--- src/rtl/sat_counter.sv ---
// sat_counter: counter that holds at all-ones, with synchronous clear.
module sat_counter #(
    parameter int WIDTH = 16
) (
    input  logic             clk,
    input  logic             reset_n,
    input  logic             clr,
    input  logic             inc,
    output logic [WIDTH-1:0] q
);

    logic [WIDTH-1:0] r_q;

    always_ff @(posedge clk or negedge reset_n) begin
        if (!reset_n)
            r_q <= '0;
        else if (clr)
            r_q <= '0;
        else if (inc && r_q != '1)
            r_q <= r_q + 1'b1;
    end

    assign q = r_q;

endmodule

--- config.mk ---
export PLATFORM = ihp-sg13g2
export DESIGN_NAME = sat_counter
export DESIGN_NICKNAME = d
export VERILOG_FILES = /design/src/rtl/sat_counter.sv
export SDC_FILE = /design/constraint.sdc
export NUM_CORES = 1
export LEC_CHECK = 0
export ABC_CLOCK_PERIOD_IN_PS = 1500
export BUFFER_PORTS_ARGS = -buffer_cell sg13g2_buf_2
export CORE_UTILIZATION = 35
export CTS_BUF_LIST = sg13g2_buf_8
export CTS_CLUSTER_SIZE = 6
export DETAILED_ROUTE_END_ITERATION = 10
export SLEW_MARGIN = 20
export SYNTH_ARGS = -nofsm -noshare
export SYNTH_HDL_FRONTEND = slang
export SYNTH_SLANG_ARGS = --single-unit
--- constraint.sdc ---
create_clock -name clk -period 1.5 [get_ports clk]
set_input_delay 0.45 -clock clk [delete_from_list [all_inputs] [get_ports clk]]
set_output_delay 0.45 -clock clk [all_outputs]
set_load 0.05 [all_outputs]
--- ihp-sg13g2_excerpts/config.mk ---
# Some lines of ihp-sg13g2/config.mk
# The design's config.mk overrides what is set with ?=.
export DONT_USE_CELLS += \
sg13g2_lgcp_1 \
sg13g2_sighold \
sg13g2_slgcp_1 \
sg13g2_dfrbp_2
export IO_PLACER_V ?= Metal2
export IO_PLACER_H ?= Metal3
export CORE_MARGIN ?= 17.5
export PLACE_DENSITY ?= 0.65
export MIN_ROUTING_LAYER    ?= Metal2
export MAX_ROUTING_LAYER    ?= Metal5
--- ihp-sg13g2_excerpts/tech.lef ---
# Some lines of ihp-sg13g2/lef/sg13g2_tech.lef
LAYER Metal1
  TYPE ROUTING ;
  DIRECTION HORIZONTAL ;
  PITCH 0.42 ;
  WIDTH 0.16 ;
END Metal1
LAYER Metal2
  TYPE ROUTING ;
  DIRECTION VERTICAL ;
  PITCH 0.48 ;
  WIDTH 0.20 ;
END Metal2
LAYER Metal3
  TYPE ROUTING ;
  DIRECTION HORIZONTAL ;
  PITCH 0.42 ;
  WIDTH 0.20 ;
END Metal3
LAYER Metal4
  TYPE ROUTING ;
  DIRECTION VERTICAL ;
  PITCH 0.48 ;
  WIDTH 0.20 ;
END Metal4
LAYER Metal5
  TYPE ROUTING ;
  DIRECTION HORIZONTAL ;
  PITCH 0.42 ;
  WIDTH 0.20 ;
END Metal5
# Some lines of ihp-sg13g2/lef/sg13g2_stdcell.lef
SITE CoreSite
  CLASS CORE ;
  SIZE 0.48 BY 3.78 ;
END CoreSite
--- ihp-sg13g2_excerpts/setRC.tcl ---
# Some lines of ihp-sg13g2/setRC.tcl
# Resistance in kohm and capacitance in pF, per um of wire. Final timing uses extracted values instead.
set_layer_rc -layer Metal2 -resistance 2.53519E-03 -capacitance 1.69121E-04
set_layer_rc -layer Metal3 -resistance 1.54329E-03 -capacitance 1.82832E-04
set_layer_rc -layer Metal4 -resistance 6.31424E-04 -capacitance 1.66454E-04
set_layer_rc -layer Metal5 -resistance 6.84051E-04 -capacitance 8.57431E-05
set_wire_rc -signal -resistance 2.07259E-03 -capacitance 1.73072E-04
set_wire_rc -clock -resistance 2.48603E-03 -capacitance 1.44812E-04
--- ihp-sg13g2_excerpts/cells.lib ---
/* An excerpt, not the whole library; the values are those that the flow read. Cells: for some kinds
   of gate, the type with the most instances after synthesis of run 1. Some cells of the worst setup
   path after layout of run 1 are included. Some of that path's arcs have their delay table, in
   full. Everything else is left out. */
/* ihp-sg13g2/lib/sg13g2_stdcell_typ_1p20V_25C.lib */
library (sg13g2_stdcell_typ_1p20V_25C) {
  delay_model : table_lookup;
  capacitive_load_unit (1,pf);
  leakage_power_unit : "1pW";
  time_unit : "1ns";
  voltage_unit : "1V";
  nom_temperature : 25;
  nom_voltage : 1.2;
  operating_conditions (sg13g2_stdcell_typ_1p20V_25C) {
    process : 1;
    temperature : 25;
    voltage : 1.2;
  }
  lu_table_template (TIMING_DELAY_7x7ds1) {
    variable_1 : input_net_transition;
    variable_2 : total_output_net_capacitance;
  }
  cell (sg13g2_a21oi_1) {
    area : 9.072;
    cell_leakage_power : 114.477;
    pin (Y) {
      direction : "output";
      function : "!((A1*A2)+B1)";
    }
    pin (A1) {
      direction : "input";
      capacitance : 0.00301392;
    }
    pin (A2) {
      direction : "input";
      capacitance : 0.00304949;
    }
    pin (B1) {
      direction : "input";
      capacitance : 0.00287829;
    }
  }
  cell (sg13g2_and4_1) {
    area : 14.5152;
    pin (X) {
      direction : "output";
      function : "(A*B*C*D)";
      timing () {
        related_pin : "D";
        timing_sense : positive_unate;
        timing_type : combinational;
        cell_rise (TIMING_DELAY_7x7ds1) {
          index_1 ("0.0186, 0.0966, 0.174, 0.3294, 0.6408, 1.263, 2.5074");
          index_2 ("0.001, 0.0234, 0.039, 0.0648, 0.108, 0.18, 0.3");
          values ( \
            "0.139669, 0.222515, 0.268042, 0.340424, 0.460277, 0.659686, 0.992166", \
            "0.167619, 0.250848, 0.296248, 0.368772, 0.488779, 0.688332, 1.02136", \
            "0.188147, 0.272422, 0.317811, 0.390374, 0.51056, 0.710065, 1.04319", \
            "0.219707, 0.306693, 0.352879, 0.425586, 0.545731, 0.74549, 1.07782", \
            "0.266848, 0.358678, 0.406037, 0.478739, 0.599117, 0.799065, 1.13135", \
            "0.328531, 0.433812, 0.482444, 0.556144, 0.67682, 0.876498, 1.209", \
            "0.406744, 0.535035, 0.590055, 0.667628, 0.790693, 0.991839, 1.32368" \
          );
        }
      }
    }
    pin (A) {
      direction : "input";
      capacitance : 0.00236977;
    }
    pin (B) {
      direction : "input";
      capacitance : 0.00249579;
    }
    pin (C) {
      direction : "input";
      capacitance : 0.00249119;
    }
    pin (D) {
      direction : "input";
      capacitance : 0.00249915;
    }
  }
  cell (sg13g2_dfrbpq_1) {
    area : 48.9888;
    cell_leakage_power : 510.516;
    pin (Q) {
      direction : "output";
      function : "IQ";
    }
    pin (CLK) {
      direction : "input";
      capacitance : 0.00276968;
    }
    pin (D) {
      direction : "input";
      capacitance : 0.00141962;
    }
    pin (RESET_B) {
      direction : "input";
      capacitance : 0.00508666;
    }
    ff (IQ,IQN) {
      clear : "RESET_B'";
      clocked_on : "CLK";
      next_state : "D";
    }
  }
  cell (sg13g2_inv_1) {
    area : 5.4432;
    cell_leakage_power : 63.0032;
    pin (Y) {
      direction : "output";
      function : "!(A)";
    }
    pin (A) {
      direction : "input";
      capacitance : 0.00286745;
    }
  }
  cell (sg13g2_nand3_1) {
    area : 9.072;
    pin (Y) {
      direction : "output";
      function : "!(A*B*C)";
      timing () {
        related_pin : "C";
        timing_sense : negative_unate;
        timing_type : combinational;
        cell_fall (TIMING_DELAY_7x7ds1) {
          index_1 ("0.0186, 0.0966, 0.174, 0.3294, 0.6408, 1.263, 2.5074");
          index_2 ("0.001, 0.0234, 0.039, 0.0648, 0.108, 0.18, 0.3");
          values ( \
            "0.0571511, 0.192513, 0.285443, 0.439264, 0.696317, 1.12471, 1.839", \
            "0.0828929, 0.223763, 0.317191, 0.471129, 0.728545, 1.15743, 1.87152", \
            "0.099889, 0.250183, 0.344842, 0.499122, 0.756678, 1.18554, 1.8998", \
            "0.123249, 0.295429, 0.395541, 0.55316, 0.811579, 1.24064, 1.95658", \
            "0.153729, 0.37037, 0.482429, 0.65214, 0.919915, 1.35218, 2.06685", \
            "0.191117, 0.4857, 0.621321, 0.817591, 1.11162, 1.56554, 2.29138", \
            "0.248953, 0.650458, 0.832689, 1.07665, 1.42319, 1.93123, 2.70611" \
          );
        }
      }
    }
    pin (A) {
      direction : "input";
      capacitance : 0.00287977;
    }
    pin (B) {
      direction : "input";
      capacitance : 0.00300949;
    }
    pin (C) {
      direction : "input";
      capacitance : 0.00297917;
    }
  }
  cell (sg13g2_nor3_1) {
    area : 9.072;
    cell_leakage_power : 95.0841;
    pin (Y) {
      direction : "output";
      function : "!(A+B+C)";
    }
    pin (A) {
      direction : "input";
      capacitance : 0.00301098;
    }
    pin (B) {
      direction : "input";
      capacitance : 0.00302226;
    }
    pin (C) {
      direction : "input";
      capacitance : 0.00289876;
    }
  }
}
======== Word-level counts from Yosys, hierarchy flattened ========
Index checks and enable logic that the tools add are counted.
word-level totals
  bits in read-only memories .............. 0
  memories kept ........................... 0
  bits in registers ....................... 16
  RAM bits ................................ 0
  input bits .............................. 4
  logic and storage cells ................. 7
  output and inout bits ................... 16
  latch bits .............................. 0
cells by class
  $mul .................................... 0
  divide/modulo/power cells ............... 0
  magnitude comparators ................... 0
  equal/unequal tests ..................... 1
  add/sub/neg operators ................... 1
  reduce and logical (&&, ||, !) cells .... 2
  multiplexer cells ....................... 2
  shifts and indexed selects .............. 0
  bitwise gates (word level) .............. 0
operator list
  kind                                                              number
  16-bit 2-to-1 mux                                                 2
  16-bit by 1-bit adder with 16-bit output (second input constant)  1
  16-bit != test (second input constant)                            1
  2-bit nonzero test                                                1
  1-bit logical AND                                                 1

======== Longest topological paths before layout ========
Gate-level depths: netlist of run 1.
  word-level depth ........................ 4
  mapped depth ............................ 4
  depth with buffers taken out ............ 4

======== Worst setup path before layout of run 1 ========
OpenSTA, ideal clock, no wires.
  kind .................................... reg-to-reg
  start ................................... reg r_q[3], in the netlist q[3]
  end ..................................... reg r_q[13], in the netlist q[13]
  library setup time ...................... 122 ps
  arrival time ............................ 1222 ps
  clock period less this slack ............ 1344 ps
  stages on the path, launching flop included .. 5
  buffers on the path ..................... 0
  path slack .............................. 156 ps
  data required time ...................... 1378 ps
  path through ............................ dfrbpq_1 > nand4_1 > nor4_2 > and3_1 > mux2_1
between the ends
  word-level cells in the longest chain between the ends .. 3
  elaborated cells on any way between the ends .. 6
  classes of those cells .................. add/sub: 1; eq/ne: 1; mux: 2; reduce/logical: 2
ends and longest elaborated chain
  element                                                                            line    text
  from (decl)                                                                        12      logic [WIDTH-1:0] r_q;
  from (signal assigned)                                                             20      r_q <= r_q + 1'b1;
  16-bit by 1-bit adder with 16-bit output / 16-bit != test (equally long branches)  20, 19
  16-bit 2-to-1 mux / 1-bit logical AND (equally long branches)                      19      else if (inc && r_q != '1)
  16-bit 2-to-1 mux / 2-bit nonzero test (equally long branches)                     n/a
Several ways; a longest one is shown, not always the timed one. The select of a mux whose other input is x is not followed.
A chain may end at the register's enable or synchronous reset.

======== Worst setup path after layout of run 1 ========
  start ................................... in inc
  end ..................................... reg r_q[10], in the netlist q[10]
between the ends
  word-level cells in the longest chain between the ends .. 2
ends and longest elaborated chain
  element                              line  text
  from (decl)                          8     input logic inc,
  1-bit logical AND                    19
  2-bit nonzero test (no source line)  n/a
Every way passes these cells.

======== The excerpt's cells in the synthesized netlist of run 1 ========
instances and area
  library cell      number  total area (µm²)
  dfrbpq_1          16      783.8
  a21oi_1           15      136.1
  nor3_1            12      108.9
  inv_1             6       32.7
  nand3_1           5       45.4
  and4_1            4       58.1
  other types (12)  31      301.2
  total             89      1466.0

======== Cell delays on the worst setup path of the routed design of run 1 ========
Loads are pin plus wire capacitance. Wire resistance can move a delay away from a plain table lookup.
start of the path
  kind .................................... input-to-reg
  input arrival ........................... 0.4500 ns
arcs
  library cell  timing arc  transitions   input wire delay (ns)  input transition (ns)  load (pF)  arc delay (ns)
  buf_2         A to X      rise to rise  0.0001                 0.0001                 0.0203     0.0766
  nand3_1       C to Y      rise to fall  0.0001                 0.0506                 0.0119     0.1346
  buf_1         A to X      fall to fall  0.0000                 0.1263                 0.0165     0.1327
  nor3_1        A to Y      fall to rise  0.0002                 0.0613                 0.0206     0.2658
  and4_1        D to X      rise to rise  0.0004                 0.2965                 0.0036     0.2230
  nor3_1        B to Y      rise to fall  0.0000                 0.0434                 0.0018     0.0384
end of the path
  arrival time ............................ 1.3220 ns
  data required time ...................... 1.5154 ns
  path slack .............................. 0.1935 ns

==> summary.md, run 1 <==
| Metric | Value |
|---|---|
| Max-Cap Viols | `0` |
| Flops & latches, synth | `16` |
| Post-synthesis cell count | `89` |
| # port buffers | `19` |
| Worst R2R Setup Slack | `0.28 ns` |
| Final setup viols | `0` |
| Wire length on Metal4 | `18 um` |
| Die area | `9940 um^2` |
| DRC violations left | `0` |
| Remaining global-route overflow | `0` |
| Share of power burned in registers | `0.602` |
| Worst R2R Start | `q[7]$_DFFE_PN0P_` |
| CP most frequent cell | `nor3_1` |
| Switching share of power | `0.142` |
| Final Util | `0.465` |
| Worst-Margin Slew | `0.351 ns` |
| Type of origin of the critical path | `input port` |
| Final Critical Period | `1.31 ns` |
| Filler cells | `249` |
| Vias in the first global route | `761` |
| Post-CTS Resized | `0` |
| Max FFs per register | `16` |
| Worst hold slack | `0.296 ns` |
| ANT nets after route | `0` |
| Largest net degree at the start of global routing | `9` |
| Post-CTS setup buffers | `0` |
| GRT Total Usage | `0.0438` |
| Worst setup path end | `q[10]$_DFFE_PN0P_` |
| Gate power share | `0.030` |
| Site Rows | `16` |
| Share of layout cells above drive strength 1 | `0.208` |
| Net switching power | `0.139 mW` |
| Clock sinks | `16` |
| Crit path largest cell delay | `0.27 ns` |
| Status | `finished, final reports clean` |
| CTS root buf | `buf_8` |
| Post-synth net total | `93` |
| DR vias/cell | `6.05` |
| H-tree Lvls | `2` |
| Ant diodes | `0` |
| Distinct cells, synth | `18` |
| Reg area | `784 um^2` |
| FF-to-FF End | `q[2]$_DFFE_PN0P_` |
| Max-slew violations | `0` |
| Die W | `99.7 um` |
| IR drop worst, VDD | `6680 uV` |
| Initial drt markers | `23` |
| Top Ports | `20` |
| Seq/Total Area, Yosys | `0.535` |
| Slew HR | `0.860` |
| Area grow syn2layout | `23.3%` |
| Max-fanout violation count | `0` |
| Initial Utilization | `0.377` |
| Avg Cell Area, Syn | `16.5 um^2` |
| Leakage power | `135 nW` |
| Crit path from | `inc` |
| Metal2 WL | `1.52 mm` |
| Fin Setup TNS | `0 ns` |
| Crit-path cells | `buf_2 -> nand3_1 -> buf_1 -> nor3_1 -> and4_1 -> nor3_1` |
| DR WL Metal3 | `1.18 mm` |
| Internal power | `0.835 mW` |
| Max FO, Critical Path | `5` |
| HP Class | `reg -> reg` |
| CTS clk-pin slew, worst paths | `0.02 ns` |
| Worst path slowest cell | `nor3_1` |
| Routability cong. | `0.472` |
| Clk pwr share | `0.369` |
| DRT Pass-1 Iters | `4` |
| Die H | `99.7 um` |
| Warnings, synthesis | `1` |
| Max Root-Sink Buffers | `2` |
| Core area | `3890 um^2` |
| Routed len/inst | `22.7 um` |
| CTS tree | `built` |
| Fin. Hold Viols | `0` |
| RSZ-0062 raised after global routing | `false` |
| Clock Latency Late Sink | `0.14 ns` |
| Worst Setup End Kind | `flip-flop` |
| Path type of the worst setup path | `in -> reg` |
| Commonest non-fill, non-tap cell in the layout | `buf_2` |
| Most frequent cells in the layout | `19 x buf_2, 16 x dfrbpq_1, 15 x a21oi_1` |
| Worst r2r path cells | `4` |
| Post-route insts no fill | `120` |
| HPWL Detailed | `2.12 mm` |
| CTS Hold Bufs | `0` |
| Placed Cells | `115` |
| Pwr Density | `539 nW/um^2` |
| Mapped Area | `1470 um^2` |
| Final worst-path cycle share | `0.871` |
| NumNets Final | `126` |
| Total wire length | `2.73 mm` |
| Worst EP required | `1.52 ns` |
| Via count | `726` |
| Area of the multi-input gates | `642 um^2` |
| Tapcell count | `0` |
| CP arrival | `1.32 ns` |
| Clock Skew | `0.00140 ns` |
| First-pass GRT wire length | `4.49 mm` |
| Num CTS Buffers | `5` |
| Max Fclk | `765 MHz` |
| Initial antenna violation count | `0` |
==> critical path, delay by kind of cell <==
kind                   cells  cell delay (ns)
buffers and inverters      2             0.21
AND/OR/NAND/NOR            4             0.66
==> cell families after synthesis <==
logic type             share of synthesized area
and+or+nand+nor                            0.298
AOI/OAI and AO/OA                          0.127
DFF                                        0.535
buffers and inverters                     0.0272
muxes                                     0.0124
==> power by group through the flow <==
stage | registers [mW] | logic (mW) | clock network [mW]
CTS | 0.586 | 0.0296 | 0.369
global placement | 0.591 | 0.0293 | 0
global route | 0.587 | 0.0319 | 0.388
detailed placement | 0.591 | 0.0297 | 0
floorplan | 0.597 | 0.00703 | 0
finish | 0.586 | 0.0288 | 0.359
==> worst min path at each step <==
stage / from / slack [ns] / to / cells past startpoint
finish: q[11]$_DFFE_PN0P_ / 0.30 / q[11]$_DFFE_PN0P_ / 2
global route: q[11]$_DFFE_PN0P_ / 0.32 / q[11]$_DFFE_PN0P_ / 2
CTS: q[11]$_DFFE_PN0P_ / 0.30 / q[11]$_DFFE_PN0P_ / 2
detailed placement: q[11]$_DFFE_PN0P_ / 0.29 / q[11]$_DFFE_PN0P_ / 2
global placement: q[11]$_DFFE_PN0P_ / 0.30 / q[11]$_DFFE_PN0P_ / 2
floorplan: q[11]$_DFFE_PN0P_ / 0.41 / q[11]$_DFFE_PN0P_ / 2
==> synth_stat cells, drive strengths merged <==
cell type | instances | area (um^2)
and3 | 2 | 25.4
a21oi | 15 | 136
nand2 | 4 | 29.0
and4 | 4 | 58.1
nand3 | 5 | 45.4
nor2 | 6 | 43.5
nor4 | 1 | 21.8
nor2b | 5 | 45.4
nand4 | 3 | 32.7
and2 | 1 | 9.07
nor3 | 12 | 109
buf | 1 | 7.26
or2 | 2 | 18.1
inv | 6 | 32.7
a221oi | 1 | 14.5
mux2 | 1 | 18.1
dfrbpq | 16 | 784
o21ai | 4 | 36.3
==> cell type report <==
cell class / count / area share
sequential: 16 / 0.434
timing repair buffer: 27 / 0.128
inverter: 6 / 0.0181
multi-input combinational: 66 / 0.355
clock buffer: 5 / 0.0653
==> stage by stage <==
step           instance area (um^2)  total power [mW]  worst slack [ns]
2_1_floorplan                  1470             0.604             0.156
3_3_place_gp                   1690             0.620             0.121
3_5_place_dp                   1690             0.620            0.0488
4_1_cts                        1810             0.985             0.194
5_1_grt                        1810              1.01             0.101
6_report                       1810             0.974             0.193
==> per-layer routing <==
metal	GRT usage	share of wire	up-vias
Metal5	0	0.0051	-
Metal4	0	0.0066	2
Metal3	0.0719	0.43	10
Metal2	0.108	0.56	311
Metal1	-	-	403
Note: power is estimated with default switching activity, not from simulation.
==> inputs of run 2 (changes only) <==
--- a/config.mk
+++ b/config.mk
@@ -8,7 +8,7 @@
 export ABC_CLOCK_PERIOD_IN_PS = 1500
 export BUFFER_PORTS_ARGS = -buffer_cell sg13g2_buf_2
 export CORE_UTILIZATION = 35
-export CTS_BUF_LIST = sg13g2_buf_8
+export CTS_BUF_LIST = sg13g2_buf_4
 export CTS_CLUSTER_SIZE = 6
 export DETAILED_ROUTE_END_ITERATION = 10
 export SLEW_MARGIN = 20
==> run 2 against run 1 <==
Compared with the run above:
- power decreased by 15%
- combinational power about the same
- count of clock-buffer cells in the layout unchanged
- clock power decreased by 40%
- maximum frequency increased by 3.6%
- utilization decreased by 1.2 points
- sequential power about the same
- cell count unchanged
- design area decreased by 2.5%
- critical path depth unchanged
- critical endpoint unchanged
- largest power group unchanged
==> summary.md, run 2 (synthesis gave the netlist of run 1 again) <==
| Metric | Value |
|---|---|
| Share of power burned in registers | `0.705 (+0.103)` |
| CTS tree | `built` |
| Gate power share | `0.035 (+0.005)` |
| Worst EP required | `1.56 ns (+0.04 ns)` |
| Commonest non-fill, non-tap cell in the layout | `buf_2` |
| Crit path largest cell delay | `0.27 ns (about the same)` |
| Metal4 usage | `0 (unchanged)` |
| Core area | `3890 um^2 (unchanged)` |
| Max-fanout violation count | `0 (unchanged)` |
| Max-slew violations | `0 (unchanged)` |
| Fin. Hold Viols | `0 (unchanged)` |
| Most crowded layer after global routing | `Metal2` |
| Top Ports | `20 (unchanged)` |
| Metal3 Usage GRT | `0.0719 (unchanged)` |
| Site Rows | `16 (unchanged)` |
| DRC violations left | `0 (unchanged)` |
| CP most frequent cell | `nor3_1` |
| Worst-Margin Slew | `0.350 ns (-0.00152 ns)` |
| Worst hold slack | `0.297 ns (+0.00141 ns)` |
| Worst path slowest cell | `nor3_1` |
| Final Critical Period | `1.26 ns (-0.0457 ns)` |
| Die H | `99.7 um (unchanged)` |
| Initial antenna violation count | `0 (unchanged)` |
| Final worst-path cycle share | `0.841 (-0.0305)` |
| First-pass GRT wire length | `4.49 mm (unchanged)` |
| Post-route insts no fill | `120 (unchanged)` |
| Metal2 Use GR | `0.108 (unchanged)` |
| Share of layout cells above drive strength 1 | `0.208 (unchanged)` |
| HPWL Detailed | `2.12 mm (unchanged)` |
| Via count | `722 (-0.55%)` |
| Placed Cells | `115 (unchanged)` |
| RSZ-0062 raised after global routing | `false` |
| Type of origin of the critical path | `input port` |
| CTS root buf | `buf_4` |
| Path type of the worst setup path | `in -> reg` |
| Max-Cap Viols | `0 (unchanged)` |
| Clock Latency Late Sink | `0.18 ns (+0.04 ns)` |
| Max FO, Critical Path | `5 (unchanged)` |
| Fin Setup TNS | `0 ns (unchanged)` |
| Max FFs per register | `16 (unchanged)` |
| Net switching power | `0.118 mW (-15%)` |
| HP Class | `reg -> reg` |
| IR drop worst, VDD | `3000 uV (-55%)` |
| Status | `finished, final reports clean` |
| Final setup viols | `0 (unchanged)` |
| DRT Pass-1 Iters | `4 (unchanged)` |
| Post-CTS setup buffers | `0 (unchanged)` |
| Die area | `9940 um^2 (unchanged)` |
| Internal power | `0.711 mW (-15%)` |
| Leakage power | `137 nW (+1.3%)` |
| Clock Skew | `0.00190 ns (+0.000500 ns)` |
| ANT nets after route | `0 (unchanged)` |
| Routed len/inst | `22.8 um (+0.15%)` |
| DR vias/cell | `6.02 (-0.55%)` |
| Area grow syn2layout | `20.2%` |
| Ant diodes | `0 (unchanged)` |
| Remaining global-route overflow | `0 (unchanged)` |
| Max Fclk | `793 MHz (+3.6%)` |
| CTS Hold Bufs | `0 (unchanged)` |
| Clock sinks | `16 (unchanged)` |
| CTS clk-pin slew, worst paths | `0.03 ns (about the same)` |
| Num CTS Buffers | `5 (unchanged)` |
| GRT Total Usage | `0.0438 (unchanged)` |
| Tapcell count | `0 (unchanged)` |
| Vias in the first global route | `761 (unchanged)` |
| Most frequent cells in the layout | `19 x buf_2, 16 x dfrbpq_1, 15 x a21oi_1` |
| Die W | `99.7 um (unchanged)` |
| Pwr Density | `471 nW/um^2 (-13%)` |
| Worst Setup End Kind | `flip-flop` |
| # port buffers | `19 (unchanged)` |
| Overall power | `0.830 mW (-15%)` |
| Crit-path cells | `buf_2 -> nand3_1 -> buf_1 -> nor3_1 -> and4_1 -> nor3_1` |
| Initial drt markers | `22 (-4.3%)` |
| NumNets Final | `126 (unchanged)` |
| Routability cong. | `0.472 (unchanged)` |
| Initial Utilization | `0.377 (unchanged)` |
| Post-CTS Resized | `0 (unchanged)` |
| Largest net degree at the start of global routing | `9 (unchanged)` |
| H-tree Lvls | `2 (unchanged)` |
| CP arrival | `1.32 ns (about the same)` |
| Max Root-Sink Buffers | `2 (unchanged)` |
| Total wire length | `2.73 mm (+0.15%)` |
| Slew HR | `0.860 (about the same)` |
| Clk pwr share | `0.260 (-0.109)` |
| Switching share of power | `0.143 (+0.000271)` |
run 2: through the flow:
step / util / instance area, um^2 / setup WS [ns]
after detailed placement: 0.434 / 1690 / 0.0488
after CTS: 0.453 / 1760 / 0.245
after global placement: 0.434 / 1690 / 0.121
after global routing: 0.453 / 1760 / 0.153
after floorplan: - / 1470 / 0.156
final: 0.453 / 1760 / 0.239
run 2: layer usage:
layer,wire length [um],vias to the layer above
Metal5,33,-
Metal4,42,5
Metal3,1160,6
Metal2,1490,312
Metal1,-,399
run 2: layout make-up:
type,instances,area (um^2)
Clock buffer,5,72.6
Timing Repair Buffer,27,230
Sequential cell,16,784
Inverter,6,32.7
Multi-Input combinational cell,66,642
Fill cell,251,2130
run 2: worst paths after layout:
check / startpoint / end / slack [ns] / depth (start not counted)
max: inc / q[10]$_DFFE_PN0P_ / 0.24 / 6
min: q[11]$_DFFE_PN0P_ / q[11]$_DFFE_PN0P_ / 0.30 / 2
max reg2reg: q[7]$_DFFE_PN0P_ / q[2]$_DFFE_PN0P_ / 0.28 / 4
min reg2reg: q[11]$_DFFE_PN0P_ / q[11]$_DFFE_PN0P_ / 0.30 / 2
max in group asynchronous: reset_n / q[5]$_DFFE_PN0P_ / 0.80 / 2
min in group asynchronous: reset_n / q[8]$_DFFE_PN0P_ / 0.68 / 2
run 2: power groups by stage:
stage / combinational, mW / sequential, mW / clock, mW
finish: 0.0289 / 0.585 / 0.216
global route: 0.0319 / 0.585 / 0.247
CTS: 0.0296 / 0.584 / 0.228
detailed placement: 0.0297 / 0.591 / 0
global placement: 0.0293 / 0.591 / 0
floorplan: 0.00703 / 0.597 / 0
run 2: critical path, delay by kind of cell:
kind,cells,cell delay (ns)
buf+inv,2,0.21
simple gates,4,0.66
==> inputs of run 3 (changes only) <==
--- a/config.mk
+++ b/config.mk
@@ -5,7 +5,7 @@
 export SDC_FILE = /design/constraint.sdc
 export NUM_CORES = 1
 export LEC_CHECK = 0
-export ABC_CLOCK_PERIOD_IN_PS = 1500
+export ABC_CLOCK_PERIOD_IN_PS = 1100
 export BUFFER_PORTS_ARGS = -buffer_cell sg13g2_buf_2
 export CORE_UTILIZATION = 35
 export CTS_BUF_LIST = sg13g2_buf_4
==> constraint.sdc (replaced) <==
create_clock -name clk -period 1.1 [get_ports clk]
set_input_delay 0.33 -clock clk [delete_from_list [all_inputs] [get_ports clk]]
set_output_delay 0.33 -clock clk [all_outputs]
set_load 0.05 [all_outputs]
==> run 3 against run 2 <==
Compared with the run above:
- critical path depth unchanged
- sequential cell count unchanged
- setup slack worse by 0.19 ns
==> summary.md, run 3 (synthesis gave the netlist of run 1 again) <==
| Metric | Value |
|---|---|
| Share of layout cells above drive strength 1 | `0.338 (+0.130)` |
| DR vias/cell | `5.59 (-7.1%)` |
| Cell family with most CP delay | `simple AND/OR/NAND/NOR gates` |
| Metal3 Usage GRT | `0.0602 (-0.0117)` |
| CTS Hold Bufs | `0 (unchanged)` |
| Hold_sp | `q[11]$_DFFE_PN0P_` |
| Worst r2r path cells | `6 (+2)` |
| NumNets Final | `144 (+14%)` |
| Die H | `99.7 um (unchanged)` |
| Setup ws final | `0.0478 ns (-0.191 ns)` |
| Levels on crit path | `6 (unchanged)` |
| Fin Setup TNS | `0 ns (unchanged)` |
| Max-Cap Viols | `0 (unchanged)` |
| Tapcell count | `0 (unchanged)` |
| CTS clk-pin slew, worst paths | `0.04 ns (about the same)` |
| Pwr Density | `592 nW/um^2 (+26%)` |
| Hold Crit Depth | `2 (unchanged)` |
| H-tree Lvls | `2 (unchanged)` |
| Status | `finished, final reports clean` |
| Max-slew violations | `0 (unchanged)` |
| Clock sinks | `16 (unchanged)` |
| Fin. Hold Viols | `0 (unchanged)` |
| Switching share of power | `0.149 (+0.00635)` |
| Crit path from | `q[5]$_DFFE_PN0P_` |
| Gate power share | `0.039 (+0.004)` |
| Total wire length | `2.91 mm (+6.6%)` |
| RSZ-0062 raised after global routing | `true` |
| Final Critical Period | `1.05 ns` |
| Site Rows | `16 (unchanged)` |
| Area grow syn2layout | `32.5%` |
| Max FFs per register | `16 (unchanged)` |
| CTS tree | `built` |
| ANT nets after route | `0 (unchanged)` |
| Critical path buffer and inverter count | `2 (unchanged)` |
| # port buffers | `19 (unchanged)` |
| Max Root-Sink Buffers | `2 (unchanged)` |
| HP Class | `reg -> reg` |
| Metal2 Use GR | `0.129 (+0.0215)` |
| Routability cong. | `0.439 (-6.9%)` |
| Largest net degree at the start of global routing | `9 (unchanged)` |
| Type of origin of the critical path | `flip-flop` |
| Max-fanout violation count | `0 (unchanged)` |
| Worst-Margin Slew | `0.225 ns (-0.125 ns)` |
| IR drop worst, VDD | `3920 uV (+31%)` |
| Initial antenna violation count | `0 (unchanged)` |
| Net switching power | `0.171 mW (+45%)` |
| Path type of the worst setup path | `reg -> reg` |
| Routed len/inst | `20.9 um (-8.0%)` |
| Leakage power | `131 nW (-4.7%)` |
| CTS root buf | `buf_4` |
| Commonest non-fill, non-tap cell in the layout | `buf_2` |
| CP arrival | `1.09 ns (-0.23 ns)` |
| Fin area | `1940 um^2 (+10%)` |
| Worst path slowest cell | `dfrbpq_2` |
| Top Ports | `20 (unchanged)` |
| Crit-path cells | `nand4_1 -> buf_2 -> nor4_2 -> buf_2 -> nand3_1 -> a221oi_1` |
| HPWL Detailed | `2.22 mm (+4.6%)` |
| Ant diodes | `0 (unchanged)` |
| Final Util | `0.500 (+0.0466)` |
| Clock Skew | `0.00339 ns (+0.00149 ns)` |
| Core area | `3890 um^2 (unchanged)` |
| Post-route insts no fill | `139 (+16%)` |
| FF-to-FF End | `q[14]$_DFFE_PN0P_` |
| Die W | `99.7 um (unchanged)` |
| Vias in the first global route | `774 (+1.7%)` |
| Crit path largest cell delay | `0.20 ns (-0.07 ns)` |
| Max Fclk | `950 MHz` |
| CP most frequent cell | `buf_2` |
| Worst R2R Setup Slack | `0.05 ns (-0.23 ns)` |
| DRT Pass-1 Iters | `4 (unchanged)` |
| Worst EP required | `1.14 ns (-0.42 ns)` |
| Final setup viols | `0 (unchanged)` |
| Metal4 usage | `0 (unchanged)` |
| GRT Total Usage | `0.0451 (+0.00130)` |
| Placed Cells | `129 (+12%)` |
| Num CTS Buffers | `5 (unchanged)` |
| Max FO, Critical Path | `5 (unchanged)` |
| Die area | `9940 um^2 (unchanged)` |
| Internal power | `0.979 mW (+38%)` |
| Initial Utilization | `0.377 (unchanged)` |
| Clk pwr share | `0.266 (+0.006)` |
| Clock Latency Late Sink | `0.18 ns (about the same)` |
| Most crowded layer after global routing | `Metal2` |
| Remaining global-route overflow | `0 (unchanged)` |
| DRC violations left | `0 (unchanged)` |
| Worst R2R Start | `q[5]$_DFFE_PN0P_` |
| First-pass GRT wire length | `4.76 mm (+6.1%)` |
| Placed instance area | `1830 um^2 (+8.4%)` |
| Share of power burned in registers | `0.695 (-0.010)` |
| Slew HR | `0.910 (+0.0500)` |
| Final worst-path cycle share | `0.957` |
| Hold worst-path end | `q[11]$_DFFE_PN0P_` |
| Overall power | `1.15 mW (+39%)` |
| Pre-CTS setup slack | `-0.126 ns (-0.175 ns)` |
| Worst hold slack | `0.300 ns (+0.00294 ns)` |
| Initial drt markers | `31 (+41%)` |
| Via count | `777 (+7.6%)` |
| Worst Setup End Kind | `flip-flop` |
| Most frequent cells in the layout | `25 x buf_2, 20 x buf_1, 15 x a21oi_1, 15 x dfrbpq_2, 11 x nor3_1` |
[run 3: changes by cell type in the layout (fill, tap and decap cells not counted), moves of 6 or more]
cell / change
buf_2: +6
dfrbpq_1: -15
buf_1: +12
dfrbpq_2: +15
[run 3: how the worst max path moves through the flow]
stage	slack (ns)	to
global placement	-0.1	q[15]$_DFFE_PN0P_
detailed placement	-0.13	q[14]$_DFFE_PN0P_
finish	0.05	q[14]$_DFFE_PN0P_
global route	-0.04	q[15]$_DFFE_PN0P_
CTS	0.04	q[14]$_DFFE_PN0P_
floorplan	-0.1	q[13]$_DFFE_PN0P_
[run 3: repair_timing]
| action | 4_1_cts | 5_1_grt |
|---|---|---|
| hold endpoints to repair | 0 | 0 |
| gates resized for setup | 0 | 2 |
| setup buffers | 0 | 4 |
| setup endpoints to repair | 0 | 4 |
[run 3: worst min-delay path, stage by stage (launching register included)]
cell and delay (ns):
dfrbpq_2 0.19, a21oi_1 0.05, nor2b_1 0.03
[run 3: power groups by stage]
stage	logic, mW	clock network, mW	registers (mW)
final	0.0453	0.306	0.800
after floorplan	0.00954	0	0.819
after global routing	0.0495	0.340	0.799
after detailed placement	0.0456	0	0.808
after CTS	0.0458	0.311	0.799
after global placement	0.0450	0	0.808
[run 3: area by class of cell]
cell class / count / area [um^2]
Fill cell: 233 / 1950
Clock buffer: 5 / 72.6
Timing Repair Buffer: 45 / 372
Multi-Input combinational cell: 66 / 650
Clock inverter: 1 / 5.44
Sequential cell: 16 / 811
Inverter: 6 / 32.7
[run 3: routing by layer]
layer   vias to the layer above  wire (um)
Metal5                        -          0
Metal4                        0          8
Metal3                        4       1070
Metal2                      333       1830
Metal1                      440          -
